--- config.mk ---
export PLATFORM = ihp-sg13g2
export DESIGN_NAME = branch_stat_counter
export DESIGN_NICKNAME = d
export VERILOG_FILES = /design/src/rtl/brstat_pkg.sv /design/src/rtl/brstat_sat_cnt.sv /design/src/rtl/branch_stat_counter.sv
export SDC_FILE = /design/constraint.sdc
export NUM_CORES = 1
export LEC_CHECK = 0
export CAP_MARGIN = 0
export CORE_ASPECT_RATIO = 0.6
export CORE_MARGIN = 20
export CORE_UTILIZATION = 35
export DETAILED_ROUTE_END_ITERATION = 7
export DONT_BUFFER_PORTS = 1
export HOLD_SLACK_MARGIN = 0.08
export PLACE_DENSITY = 0.56
export REMOVE_ABC_BUFFERS = 1
export SLEW_MARGIN = 40
export SYNTH_ARGS = -nofsm -noshare
export SYNTH_HDL_FRONTEND = slang
export SYNTH_SLANG_ARGS = --single-unit
--- constraint.sdc ---
create_clock -name clk_core -period 1.4 [get_ports clk_core]
set_clock_uncertainty 0.15 [all_clocks]
set_input_delay 0.14 -clock clk_core [delete_from_list [all_inputs] [get_ports clk_core]]
set_output_delay 0.14 -clock clk_core [all_outputs]
set_load 0.1 [all_outputs]
--- src/rtl/brstat_pkg.sv ---
// Shared types and helpers for the branch statistics counter.
//   CNT_W_DEF    : default counter / snapshot width
//   brstat_inc_t : per-cycle increment of one counter (0..2)
//   pair_inc()   : increment contributed by the two retire slots
package brstat_pkg;

    localparam int CNT_W_DEF = 32;

    typedef logic [1:0] brstat_inc_t;

    // Each slot contributes only when its valid is high. For the total count,
    // pass 1'b1 as the qualifier.
    function automatic brstat_inc_t pair_inc(input logic v0, input logic q0,
                                             input logic v1, input logic q1);
        return brstat_inc_t'({1'b0, v0 & q0}) + brstat_inc_t'({1'b0, v1 & q1});
    endfunction

endpackage

--- src/rtl/brstat_sat_cnt.sv ---
// One saturating accumulator: cnt += inc (0..2), sticking at all-ones.
//   clk_core, rstn : clock, async active-low reset
//   inc            : increment for this cycle
//   clr            : synchronous clear, wins over en
//   en             : count enable
//   cnt            : current value
module brstat_sat_cnt
    import brstat_pkg::*;
#(
    parameter int W = CNT_W_DEF
) (
    input  logic         clk_core,
    input  logic         rstn,
    input  brstat_inc_t  inc,
    input  logic         clr,
    input  logic         en,
    output logic [W-1:0] cnt
);

    // One extra bit holds the carry; a set carry means the sum passed the max.
    logic [W:0] sum;
    assign sum = {1'b0, cnt} + {{(W-1){1'b0}}, inc};

    always_ff @(posedge clk_core or negedge rstn) begin
        if (!rstn)
            cnt <= '0;
        else if (clr)
            cnt <= '0;
        else if (en)
            cnt <= sum[W] ? {W{1'b1}} : sum[W-1:0];
    end

endmodule

--- src/rtl/branch_stat_counter.sv ---
// Branch statistics: live saturating counters for total, taken and mispredicted
// branches from two retire slots, plus snapshot registers refreshed every
// SNAP_PERIOD cycles so a multiplexed display never sees a torn value.
//   clk_core, rstn                : clock, async active-low reset
//   i_i{0,1}_br_valid/taken/mispred : retire slot branch info
//   i_clear                       : async switch level, rising edge clears all
//   i_freeze                      : hold live counters while high
//   o_branches/o_taken/o_mispred  : snapshot values
//   o_snap_stb                    : high in the first cycle a new snapshot is visible
module branch_stat_counter
    import brstat_pkg::*;
#(
    parameter int CNT_W       = CNT_W_DEF,
    parameter int SNAP_PERIOD = 1000000
) (
    input  logic             clk_core,
    input  logic             rstn,
    input  logic             i_i0_br_valid,
    input  logic             i_i0_br_taken,
    input  logic             i_i0_br_mispred,
    input  logic             i_i1_br_valid,
    input  logic             i_i1_br_taken,
    input  logic             i_i1_br_mispred,
    input  logic             i_clear,
    input  logic             i_freeze,
    output logic [CNT_W-1:0] o_branches,
    output logic [CNT_W-1:0] o_taken,
    output logic [CNT_W-1:0] o_mispred,
    output logic             o_snap_stb
);

    localparam int            TW   = (SNAP_PERIOD > 2) ? $clog2(SNAP_PERIOD) : 1;
    localparam logic [TW-1:0] LAST = TW'(SNAP_PERIOD - 1);

    // Clear switch: 2-flop synchronizer, then rising-edge detect.
    logic [1:0] clr_sync;
    logic       clr_q;
    logic       clr_p;

    always_ff @(posedge clk_core or negedge rstn) begin
        if (!rstn) begin
            clr_sync <= '0;
            clr_q    <= 1'b0;
        end else begin
            clr_sync <= {clr_sync[0], i_clear};
            clr_q    <= clr_sync[1];
        end
    end

    assign clr_p = clr_sync[1] & ~clr_q;

    // Live counters: index 0 total, 1 taken, 2 mispredicted.
    brstat_inc_t [2:0]            incs;
    logic        [2:0][CNT_W-1:0] live;
    logic                         cnt_en;

    assign incs[0] = pair_inc(i_i0_br_valid, 1'b1, i_i1_br_valid, 1'b1);
    assign incs[1] = pair_inc(i_i0_br_valid, i_i0_br_taken, i_i1_br_valid, i_i1_br_taken);
    assign incs[2] = pair_inc(i_i0_br_valid, i_i0_br_mispred, i_i1_br_valid, i_i1_br_mispred);
    assign cnt_en  = ~i_freeze;

    // clr_p takes priority inside the counter, so events in the clear cycle drop.
    for (genvar g = 0; g < 3; g++) begin : g_cnt
        brstat_sat_cnt #(.W(CNT_W)) u_cnt (
            .clk_core (clk_core),
            .rstn     (rstn),
            .inc      (incs[g]),
            .clr      (clr_p),
            .en       (cnt_en),
            .cnt      (live[g])
        );
    end

    // Snapshot timer and registers. The snapshot loads the live value as it
    // stands before this cycle's increments; those show up one period later.
    logic [TW-1:0]           timer;
    logic [2:0][CNT_W-1:0]   snap;
    logic                    snap_pt;

    assign snap_pt = (timer == LAST);

    always_ff @(posedge clk_core or negedge rstn) begin
        if (!rstn) begin
            timer      <= '0;
            snap       <= '0;
            o_snap_stb <= 1'b0;
        end else if (clr_p) begin
            // Clear beats a coincident snapshot and restarts the period.
            timer      <= '0;
            snap       <= '0;
            o_snap_stb <= 1'b1;
        end else if (snap_pt) begin
            timer      <= '0;
            snap       <= live;
            o_snap_stb <= 1'b1;
        end else begin
            timer      <= timer + TW'(1);
            o_snap_stb <= 1'b0;
        end
    end

    assign o_branches = snap[0];
    assign o_taken    = snap[1];
    assign o_mispred  = snap[2];

endmodule

==> results.txt, run 1 <==
WP depth -> 7
Worst Tran Pin Value -> 0.456 ns
Pwr Density -> 529 mW/mm2
Worst-path fanout max -> 5
Post-synth top cells -> nand2_1, dfrbpq_1, a21oi_1
CTS tree -> built
Yosys top cell area share -> 54.9%
Avg Synthesized Cell Area -> 16.9 um2
Std-Cell Rows -> 47
Crit path kind -> register to register
Die Width -> 343 um
Fraction of layout cells with a size suffix above 1 -> 34.3%
Largest cells by area after synthesis -> dfrbpq_1, nand2_1, a21oi_1
Post-synthesis sequential area ratio -> 54.9%
R2R setup slack -> -0.11 ns
Routed WL per cell -> 29.2 um
Fin. max-slew vios -> 0
RSZ-0062 raised after global routing -> true
Final WS setup -> -0.114 ns
DRT Wirelength -> 44,800 um
F_max -> 660 MHz
Max_slew headroom -> 81.8%
CP Capture Point -> timer[19]
Yosys cell types -> 35
CP Launch Type -> register
DR vias -> 9,476
RR Startpoint -> timer[3]
Dpl hpwl -> 30,500 um
Fin Hold WS -> -0.108 ns
GRT Total Usage -> 7.17%
Post-Syn Area -> 0.0193 mm2
Initial Util -> 35.9%
Area after DPL -> 0.0215 mm2
DR DRC count -> 0
Hold Fails Final Rpt -> 99
Final Cycle Share -> 108%
Slowest stage cell, crit path -> nor4_2
DR vias/cell -> 6.18
CP Capture Type -> register
Antenna viol nets, final -> 0
Synthesized instance count -> 1,142
Design Area, Final -> 0.0268 mm2
Largest net degree at the start of global routing -> 217
Remaining Overflow, GRT -> 0
Synth area leader -> dfrbpq_1
Die H -> 222 um
Final setup violation count -> 160
Tap cell count -> 0
Cells along the critical path -> nand4_1, buf_2, nor4_2, buf_2, nand4_1, xnor2_1, nor2_1
Req. time, crit path -> 1.37 ns
Vias in the first global route -> 9,860
First-pass GRT wire length -> 65,500 um
Global placer's final weighted congestion -> 0.496
I/O Pins -> 107
Die area -> 0.0760 mm2
Ys Warns -> 1
Min Tclk post-route -> 1.51 ns
Status -> finished with violations
Fraction of the mapped netlist area in simple logic gates -> 24.9%
# nets final -> 1,545
Worst path arrival time -> 1.48 ns
R2R depth -> 7
Clock buffer depth -> 3
Bufs and invs on worst path -> 2
DRT iter0 DRCs -> 339
Largest family of logic cells by synthesized area -> simple AND/OR/NAND/NOR gates
Fill cells -> 3,031
Root Buffer -> buf_16
Port bufs -> 0
Initial antenna violation count -> 0
VDD IR max -> 0.0147 V
Top-count cell post-synth -> nand2_1
H-tree depth -> 2
Layout area overhead -> 39.2%
Synth Register Bits -> 216
Compound-gate portion of the synthesized area -> 12.0%
Failing checks -> hold timing, setup timing
Setup crit start -> timer[3]
Leak pwr -> 1870 nW
Max cap viols -> 0
DR pass1 iterations -> 5
Clock-pin transition on the worst setup and hold timing paths -> 0.03 ns
Core ar. -> 0.0537 mm2
Max-fanout violation count -> 0
HP Class -> input pin to asynchronous set/reset pin
Crit path largest cell delay -> 0.20 ns
R2R Path End -> timer[19]
Ys flop type -> dfrbpq_1
Clock latency on the worst-skew pair -> 0.25 ns
Post-synthesis mux area share -> 0.0942%
# clock sinks -> 216
TritonCTS buffer count -> 32
Post-synthesis xor/xnor area fraction -> 1.66%
Diode count -> 0
Family with the most delay on the worst path -> simple AND/OR/NAND/NOR gates
==> area by class of cell <==
| type | count | area (um2) | share of cell area, % |
|---|---|---|---|
| multi-input combinational | 787 | 9050 | 33.7 |
| sequential | 216 | 10600 | 39.6 |
| timing repair buffer | 470 | 5510 | 20.5 |
| inverter | 28 | 152 | 0.568 |
| clock buffer | 33 | 1500 | 5.58 |
==> per-layer routing <==
metal | global-route usage, % | wire [um] | part of all wire, % | up-vias
Metal5 | 0 | 0 | 0 | -
Metal4 | 0.0342 | 622 | 1.4 | 0
Metal3 | 13.5 | 22100 | 49 | 128
Metal2 | 15.3 | 22100 | 49 | 4399
Metal1 | - | - | - | 4949
==> layout by cell type (no fill, tap or decap), drive strengths merged <==
cell type	count
a21o	2
a21oi	177
a221oi	27
a22oi	1
and2	29
and3	21
and4	27
buf	494
dfrbpq	216
dlygate4sd3	9
inv	28
mux2	1
nand2	223
nand3	35
nand3b	1
nand4	28
nor2	44
nor2b	14
nor3	64
nor4	26
o21ai	30
or2	5
or3	2
or4	8
xnor2	10
xor2	12
==> per-stage QoR <==
stage	total power [mW]	util, %	setup TNS (ns)	setup WS [ns]	cells
6_report	14.2	49.9	-5.59	-0.114	1534
2_1_floorplan	8.71	-	-411.33	-2.52	1031
3_3_place_gp	8.85	40.1	-4.53	-0.0796	1422
5_1_grt	14.5	49.9	-23.47	-0.231	1534
4_1_cts	14.2	45.6	-3.03	-0.0658	1498
3_5_place_dp	8.86	40.1	-8.88	-0.114	1422
==> power breakdown <==
group          switching (mW)  total, mW  internal (mW)
clock network            1.89       5.32           3.43
registers              0.0342       8.50           8.46
logic                   0.227      0.371          0.143
==> how the worst min path moves through the flow <==
| stage | endpoint | slack (ns) | cells after the start |
|---|---|---|---|
| after detailed placement | clr_sync[0] | 0.02 | 0 |
| after CTS | g_cnt[2].u_cnt.cnt[9] | -0.1 | 3 |
| after global routing | g_cnt[2].u_cnt.cnt[9] | -0.1 | 3 |
| after floorplan | clr_sync[0] | 0.02 | 0 |
| after global placement | clr_sync[0] | 0.02 | 0 |
| final | o_mispred[2] | -0.11 | 0 |
==> registers in the layout (all words and copies together) (netlist names) <==
register         cells
clr_sync             2
o_branches          32
o_snap_stb           1
o_taken             32
o_mispred           32
clr_q                1
g_cnt.u_cnt.cnt     96
timer               20
==> what timing repair did <==
| action | 4_1_cts | 5_1_grt |
|---|---|---|
| hold buffers | 8 | 1 |
| setup endpoints to repair | 160 | 202 |
| hold endpoints to repair | 94 | 45 |
| setup buffers | 35 | 38 |
| pin swaps | 95 | 184 |
| resized for setup | 154 | 333 |
==> cell families after synthesis <==
logic type / after synthesis
buffers and inverters: 139
muxes: 1
DFF: 216
xor gates and xnor gates: 22
AOI/OAI and AO/OA: 237
and+or+nand+nor: 527
Power figures use the tool's default switching activity.
==> inputs of run 2 (changes only) <==
- ABC_AREA: unset -> 1
- PLACE_DENSITY: 0.56 -> unset
- PLACE_DENSITY_LB_ADDON: unset -> 0.05
==> run 2 against run 1 <==
The run still ends with hold timing, setup timing unresolved; hold slack better by 0.013 ns; cell count grew 14%; design area increased by 0.11%; die area fell by 0.41%; critical endpoint is now g_cnt[0].u_cnt.cnt[13]; highest routed layer unchanged.
==> results.txt, run 2 <==
Status -> finished with violations
Failing checks -> hold timing, setup timing
Worst-path fanout max -> 7 (+2)
Ys Warns -> 1 (unchanged)
Routed WL per cell -> 23.8 um (-19%)
GRT Total Usage -> 7.17% (about the same)
Area occupied by multi-input gates -> 0.00806 mm2 (-11%)
Core ar. -> 0.0536 mm2 (-0.16%)
# nets final -> 1,767 (+14%)
Synth Register Bits -> 216 (unchanged)
Area after DPL -> 0.0219 mm2 (+2.0%)
Setup TNS -> -122.41 ns (-116.82 ns)
Fin. max-slew vios -> 0 (unchanged)
Clock-pin transition on the worst setup and hold timing paths -> 0.03 ns (about the same)
Die H -> 221 um (-0.20%)
Layout area overhead -> 40.0%
Synthesized instance count -> 1,246 (+9.1%)
Largest net degree at the start of global routing -> 170 (-22%)
Design Area, Final -> 0.0268 mm2 (+0.11%)
Root Buffer -> buf_16
Largest cells by area after synthesis -> dfrbpq_1, nand2_1, o21ai_1
Max cap viols -> 0 (unchanged)
Yosys cell types -> 25 (-29%)
Final setup violation count -> 204 (+28%)
F_max -> 392 MHz (-41%)
Cells along the critical path -> nor2_2, o21ai_1, nand4_1, nor3_2, nand4_1, nor3_2, buf_1, nand3_1, nor3_2, nand3_1, nor3_2, nand3_1, nor3_2, nand3_1, buf_8, buf_16, nand2_2, nand2_2, nand2_2
Fin Hold WS -> -0.0946 ns (+0.0130 ns)
# clock sinks -> 216 (unchanged)
Post-synthesis sequential area ratio -> 55.2% (+0.26 points)
Crit path largest cell delay -> 0.19 ns (about the same)
Pre-CTS setup slack -> -1.08 ns (-0.962 ns)
Utilization after layout -> 50.0% (+0.13 points)
CTS tree -> built
Max_slew headroom -> 81.9% (about the same)
RSZ-0062 raised after global routing -> true
Min Tclk post-route -> 2.55 ns (+1.03 ns)
HP Class -> input pin to asynchronous set/reset pin
R2R setup slack -> -1.15 ns (-1.03 ns)
Synth area leader -> dfrbpq_1
Global placer's final weighted congestion -> 0.492 (-0.77%)
Vias in the first global route -> 10,151 (+3.0%)
Initial antenna violation count -> 0 (unchanged)
Port bufs -> 0 (unchanged)
Tap cell count -> 0 (unchanged)
RR Startpoint -> g_cnt[0].u_cnt.cnt[0]
DR vias/cell -> 5.33 (-14%)
CP Launch Type -> register
VDD IR max -> 0.0186 V (+26%)
Slowest stage cell, crit path -> dfrbpq_2
Worst Tran Pin Value -> 0.454 ns (-0.00165 ns)
DR pass1 iterations -> 4 (-1)
Commonest non-fill, non-tap cell in the layout -> buf_1
Most flops, register -> g_cnt.u_cnt.cnt
Clock buffer depth -> 3 (unchanged)
CP Capture Type -> register
DRT iter0 DRCs -> 261 (-23%)
Antenna viol nets, final -> 0 (unchanged)
DR vias -> 9,365 (-1.2%)
Max reg flops -> 96 (unchanged)
Post-synth top cells -> nand2_1, dfrbpq_1, o21ai_1
Fraction of layout cells with a size suffix above 1 -> 23.6% (-11 points)
Crit-path most repeated cell -> nor3_2
Std-Cell Rows -> 47 (unchanged)
Ys flop type -> dfrbpq_1
R2R depth -> 19 (+12)
I/O Pins -> 107 (unchanged)
Avg Synthesized Cell Area -> 15.4 um2 (-8.8%)
Die Width -> 342 um (-0.21%)
Fill cells -> 3,144 (+3.7%)
Final Power -> 14.5 mW (+2.1%)
Worst path arrival time -> 2.53 ns (+1.05 ns)
Final WS setup -> -1.15 ns (-1.03 ns)
Yosys top cell area share -> 55.2% (+0.26 points)
Max-fanout violation count -> 0 (unchanged)
Non-filler cells, final -> 1,756 (+14%)
Post-placement cell count -> 1,564 (+10%)
TritonCTS buffer count -> 32 (unchanged)
Leak pwr -> 1850 nW (-1.1%)
Post-Syn Area -> 0.0192 mm2 (-0.48%)
Most frequent cells in the layout -> buf_1, nand2_1, dfrbpq_1
DRT Wirelength -> 41,800 um (-6.8%)
DR DRC count -> 0 (unchanged)
Dpl hpwl -> 27,700 um (-9.2%)
Sequential Area -> 0.0106 mm2 (-0.17%)
H-tree depth -> 2 (unchanged)
Final Cycle Share -> 182% (+74 points)
Clock latency on the worst-skew pair -> 0.25 ns (about the same)
R2R Path End -> g_cnt[0].u_cnt.cnt[13]
Top-count cell post-synth -> nand2_1
Req. time, crit path -> 1.39 ns (+0.02 ns)
Initial Util -> 35.7% (-0.12 points)
Diode count -> 0 (unchanged)
First-pass GRT wire length -> 65,500 um (about the same)
Remaining Overflow, GRT -> 0 (unchanged)
Crit path kind -> register to register
Hold Fails Final Rpt -> 137 (+38%)
Pwr Density -> 539 mW/mm2 (+1.9%)
Die area -> 0.0757 mm2 (-0.41%)
## run 2: critical path: cells and delay by family, from the launching register on
kind / cells / cell delay, ns
buffers and inverters: 3 / 0.33
and+or+nand+nor: 15 / 1.60
DFF: 1 / 0.19
AOI/OAI and AO/OA: 1 / 0.15
## run 2: metal layers
metal | routed length, um | up-vias | track usage, % | share of wire, %
Metal5 | 0 | - | 0 | 0
Metal4 | 319 | 0 | 0.0400 | 0.76
Metal3 | 20700 | 62 | 13.1 | 50
Metal2 | 20800 | 4162 | 15.7 | 50
Metal1 | - | 5141 | - | -
## run 2: how the worst max path moves through the flow
stage                                from                endpoint  slack [ns]  depth (start not counted)
floorplan           g_cnt[0].u_cnt.cnt[0]   g_cnt[0].u_cnt.cnt[0]       -2.10                         16
global placement            i_i0_br_taken  g_cnt[1].u_cnt.cnt[28]       -1.12                         18
detailed placement          i_i0_br_taken  g_cnt[1].u_cnt.cnt[28]       -1.08                         18
CTS                 g_cnt[1].u_cnt.cnt[0]  g_cnt[1].u_cnt.cnt[22]       -1.03                         19
global route        g_cnt[0].u_cnt.cnt[0]   g_cnt[0].u_cnt.cnt[1]       -1.40                         19
finish              g_cnt[0].u_cnt.cnt[0]  g_cnt[0].u_cnt.cnt[13]       -1.15                         19
## run 2: final cells by class
cell class | count | share of cell area [%]
sequential | 216 | 39.4
clock buffer | 33 | 5.58
multi-input combinational | 831 | 30.0
inverter | 139 | 3.05
timing repair buffer | 537 | 21.9
## run 2: cells by family after synthesis
family	synth area share, %
buf+inv	7.03
flops	55.2
xor+xnor	3.94
simple gates	24.5
compound gates	9.34
## run 2: timing repair
item / in CTS / in global routing
resized for setup: 205 / 144
pin swaps: 36 / 56
hold endpoints to repair: 60 / 0
hold buffers: 8 / 0
endpoints found under the setup margin: 205 / 205
setup buffers: 146 / 25
## run 2: power breakdown
| group | total [mW] | internal [mW] | switching [mW] |
|---|---|---|---|
| logic | 0.671 | 0.315 | 0.356 |
| clock network | 5.32 | 3.43 | 1.89 |
| registers | 8.48 | 8.46 | 0.0272 |
| total | 14.5 | 12.2 | 2.27 |
==> inputs of run 3 (changes only) <==
- ABC_AREA: 1 -> unset
- GPL_TIMING_DRIVEN: unset -> 0
==> run 3 against run 2 <==
The run ends with hold timing, fanout limit, setup timing unresolved; register-to-register slack improved by 1.0 ns; design area decreased by 3.6%; fmax increased by 65%; first-iteration DRC count increased by 40%; utilization decreased by 1.9 points; via count decreased by 5.1%; hold slack improved by 0.0026 ns; combinational power decreased by 43%; critical path depth decreased by 12; die area increased by 0.41%; critical endpoint is now g_cnt[2].u_cnt.cnt[26]; highest routed layer unchanged.
==> results.txt, run 3 (synthesis results as in run 1) <==
Final Cycle Share -> 110% (-72 points)
F_max -> 647 MHz (+65%)
Fraction of layout cells with a size suffix above 1 -> 42.8% (+19 points)
Root Buffer -> buf_16
Non-filler cells, final -> 1,366 (-22%)
Std-Cell Rows -> 47 (unchanged)
DR vias/cell -> 6.50 (+22%)
# clock sinks -> 216 (unchanged)
Design Area, Final -> 0.0259 mm2 (-3.6%)
Pre-CTS setup slack -> -1.02 ns (+0.0613 ns)
Worst-path fanout max -> 4 (-3)
CTS tree -> built
R2R setup slack -> -0.15 ns (+1.00 ns)
Status -> finished with violations
Global placer's final weighted congestion -> 0.489 (-0.67%)
Worst path arrival time -> 1.50 ns (-1.03 ns)
Max reg flops -> 96 (unchanged)
Commonest non-fill, non-tap cell in the layout -> dfrbpq_1
Routed WL per cell -> 34.2 um (+44%)
DR DRC count -> 0 (unchanged)
Largest net degree at the start of global routing -> 217 (+28%)
DR vias -> 8,884 (-5.1%)
Fin. max-slew vios -> 0 (unchanged)
Port bufs -> 0 (unchanged)
Clock latency on the worst-skew pair -> 0.26 ns (about the same)
Initial antenna violation count -> 0 (unchanged)
DR pass1 iterations -> 4 (unchanged)
DRT Wirelength -> 46,700 um (+12%)
Fin Hold WS -> -0.0920 ns (+0.00261 ns)
Failing checks -> hold timing, fanout limit, setup timing
Most frequent cells in the layout -> dfrbpq_1, buf_1, nand2_2
Max-fanout violation count -> 1 (+1)
Post-placement cell count -> 1,121 (-28%)
GRT Total Usage -> 7.69% (+0.52 points)
HP Class -> input pin to asynchronous set/reset pin
Leak pwr -> 1930 nW (+4.1%)
Diode count -> 0 (unchanged)
Pwr Density -> 550 mW/mm2 (+2.1%)
Setup crit start -> g_cnt[2].u_cnt.cnt[23]
Req. time, crit path -> 1.36 ns (-0.03 ns)
Core ar. -> 0.0537 mm2 (+0.16%)
Crit path kind -> register to register
Clock-pin transition on the worst setup and hold timing paths -> 0.03 ns (about the same)
Max_slew headroom -> 79.2% (-2.7 points)
Antenna viol nets, final -> 0 (unchanged)
Die H -> 222 um (+0.20%)
Worst Tran Pin Value -> 0.521 ns (+0.0670 ns)
Final setup violation count -> 180 (-12%)
Tap cell count -> 0 (unchanged)
Dpl hpwl -> 29,900 um (+8.0%)
RSZ-0062 raised after global routing -> true
Final Power -> 14.2 mW (-1.6%)
Area after DPL -> 0.0188 mm2 (-14%)
Hold Fails Final Rpt -> 59 (-57%)
Final WS setup -> -0.146 ns (+1.00 ns)
Fill cells -> 3,066 (-2.5%)
CP Capture Type -> register
VDD IR max -> 0.00687 V (-63%)
I/O Pins -> 107 (unchanged)
Utilization after layout -> 48.2% (-1.9 points)
Setup TNS -> -11.42 ns (+110.98 ns)
Die area -> 0.0760 mm2 (+0.41%)
Remaining Overflow, GRT -> 0 (unchanged)
H-tree depth -> 2 (unchanged)
Die Width -> 343 um (+0.21%)
Layout area overhead -> 34.3%
First-pass GRT wire length -> 68,600 um (+4.7%)
DRT iter0 DRCs -> 365 (+40%)
Clock buffer depth -> 3 (unchanged)
RR Startpoint -> g_cnt[2].u_cnt.cnt[23]
CP Launch Type -> register
Initial Util -> 35.9% (+0.12 points)
TritonCTS buffer count -> 32 (unchanged)
Min Tclk post-route -> 1.55 ns (-1.00 ns)
# nets final -> 1,377 (-22%)
Most flops, register -> g_cnt.u_cnt.cnt
Max cap viols -> 0 (unchanged)
Vias in the first global route -> 9,506 (-6.4%)
==> run 3: changes by cell type in the layout (fill, tap and decap cells not counted), sizes merged, moves of 42 or more <==
| cell | delta |
|---|---|
| xnor2 | -42 |
| buf | -239 |
| nand2 | -202 |
| a21oi | +164 |
| o21ai | -153 |
| inv | -111 |
==> run 3: power by group <==
group	total, mW	internal (mW)	switching (mW)
sequential	8.53	8.48	0.0475
combinational	0.385	0.156	0.229
clock	5.33	3.43	1.90
total	14.2	12.1	2.18
==> run 3: worst paths after layout <==
check,to,cells past startpoint
setup / recovery,g_cnt[2].u_cnt.cnt[26],7
hold / removal,g_cnt[2].u_cnt.cnt[5],0
setup reg to reg,g_cnt[2].u_cnt.cnt[26],7
hold reg to reg,o_branches[7],2
max in group asynchronous,g_cnt[2].u_cnt.cnt[29],1
min in group clk_core,g_cnt[2].u_cnt.cnt[9],3
==> run 3: timing repair <==
action,CTS,global route
endpoints found under the setup margin,213,211
setup buffers,143,73
endpoints found under the hold margin,118,50
gates resized for setup,402,255
hold buffers,9,3
pin swaps,170,131
==> run 3: area by class of cell <==
type,instances,area [um2],area share [%]
Sequential cell,216,10700,41.3
Inverter,28,152,0.589
Timing Repair Buffer,302,4420,17.1
Multi-Input combinational cell,787,9120,35.2
Clock buffer,33,1500,5.78
==> run 3: critical path, cell delays in order, from the launching register on <==
cell and delay [ns]:
dfrbpq_1 0.22, and2_2 0.17, nand4_1 0.20, buf_1 0.11, buf_1 0.08, nor4_2 0.17, and4_1 0.23, a221oi_1 0.08
==> run 3: metal layers <==
metal,track usage [%],wire [um],vias up
Metal1,-,-,4610
Metal2,16.7,23100,4188
Metal3,14.3,23100,86
Metal4,0.0228,523,0
Metal5,0,0,-
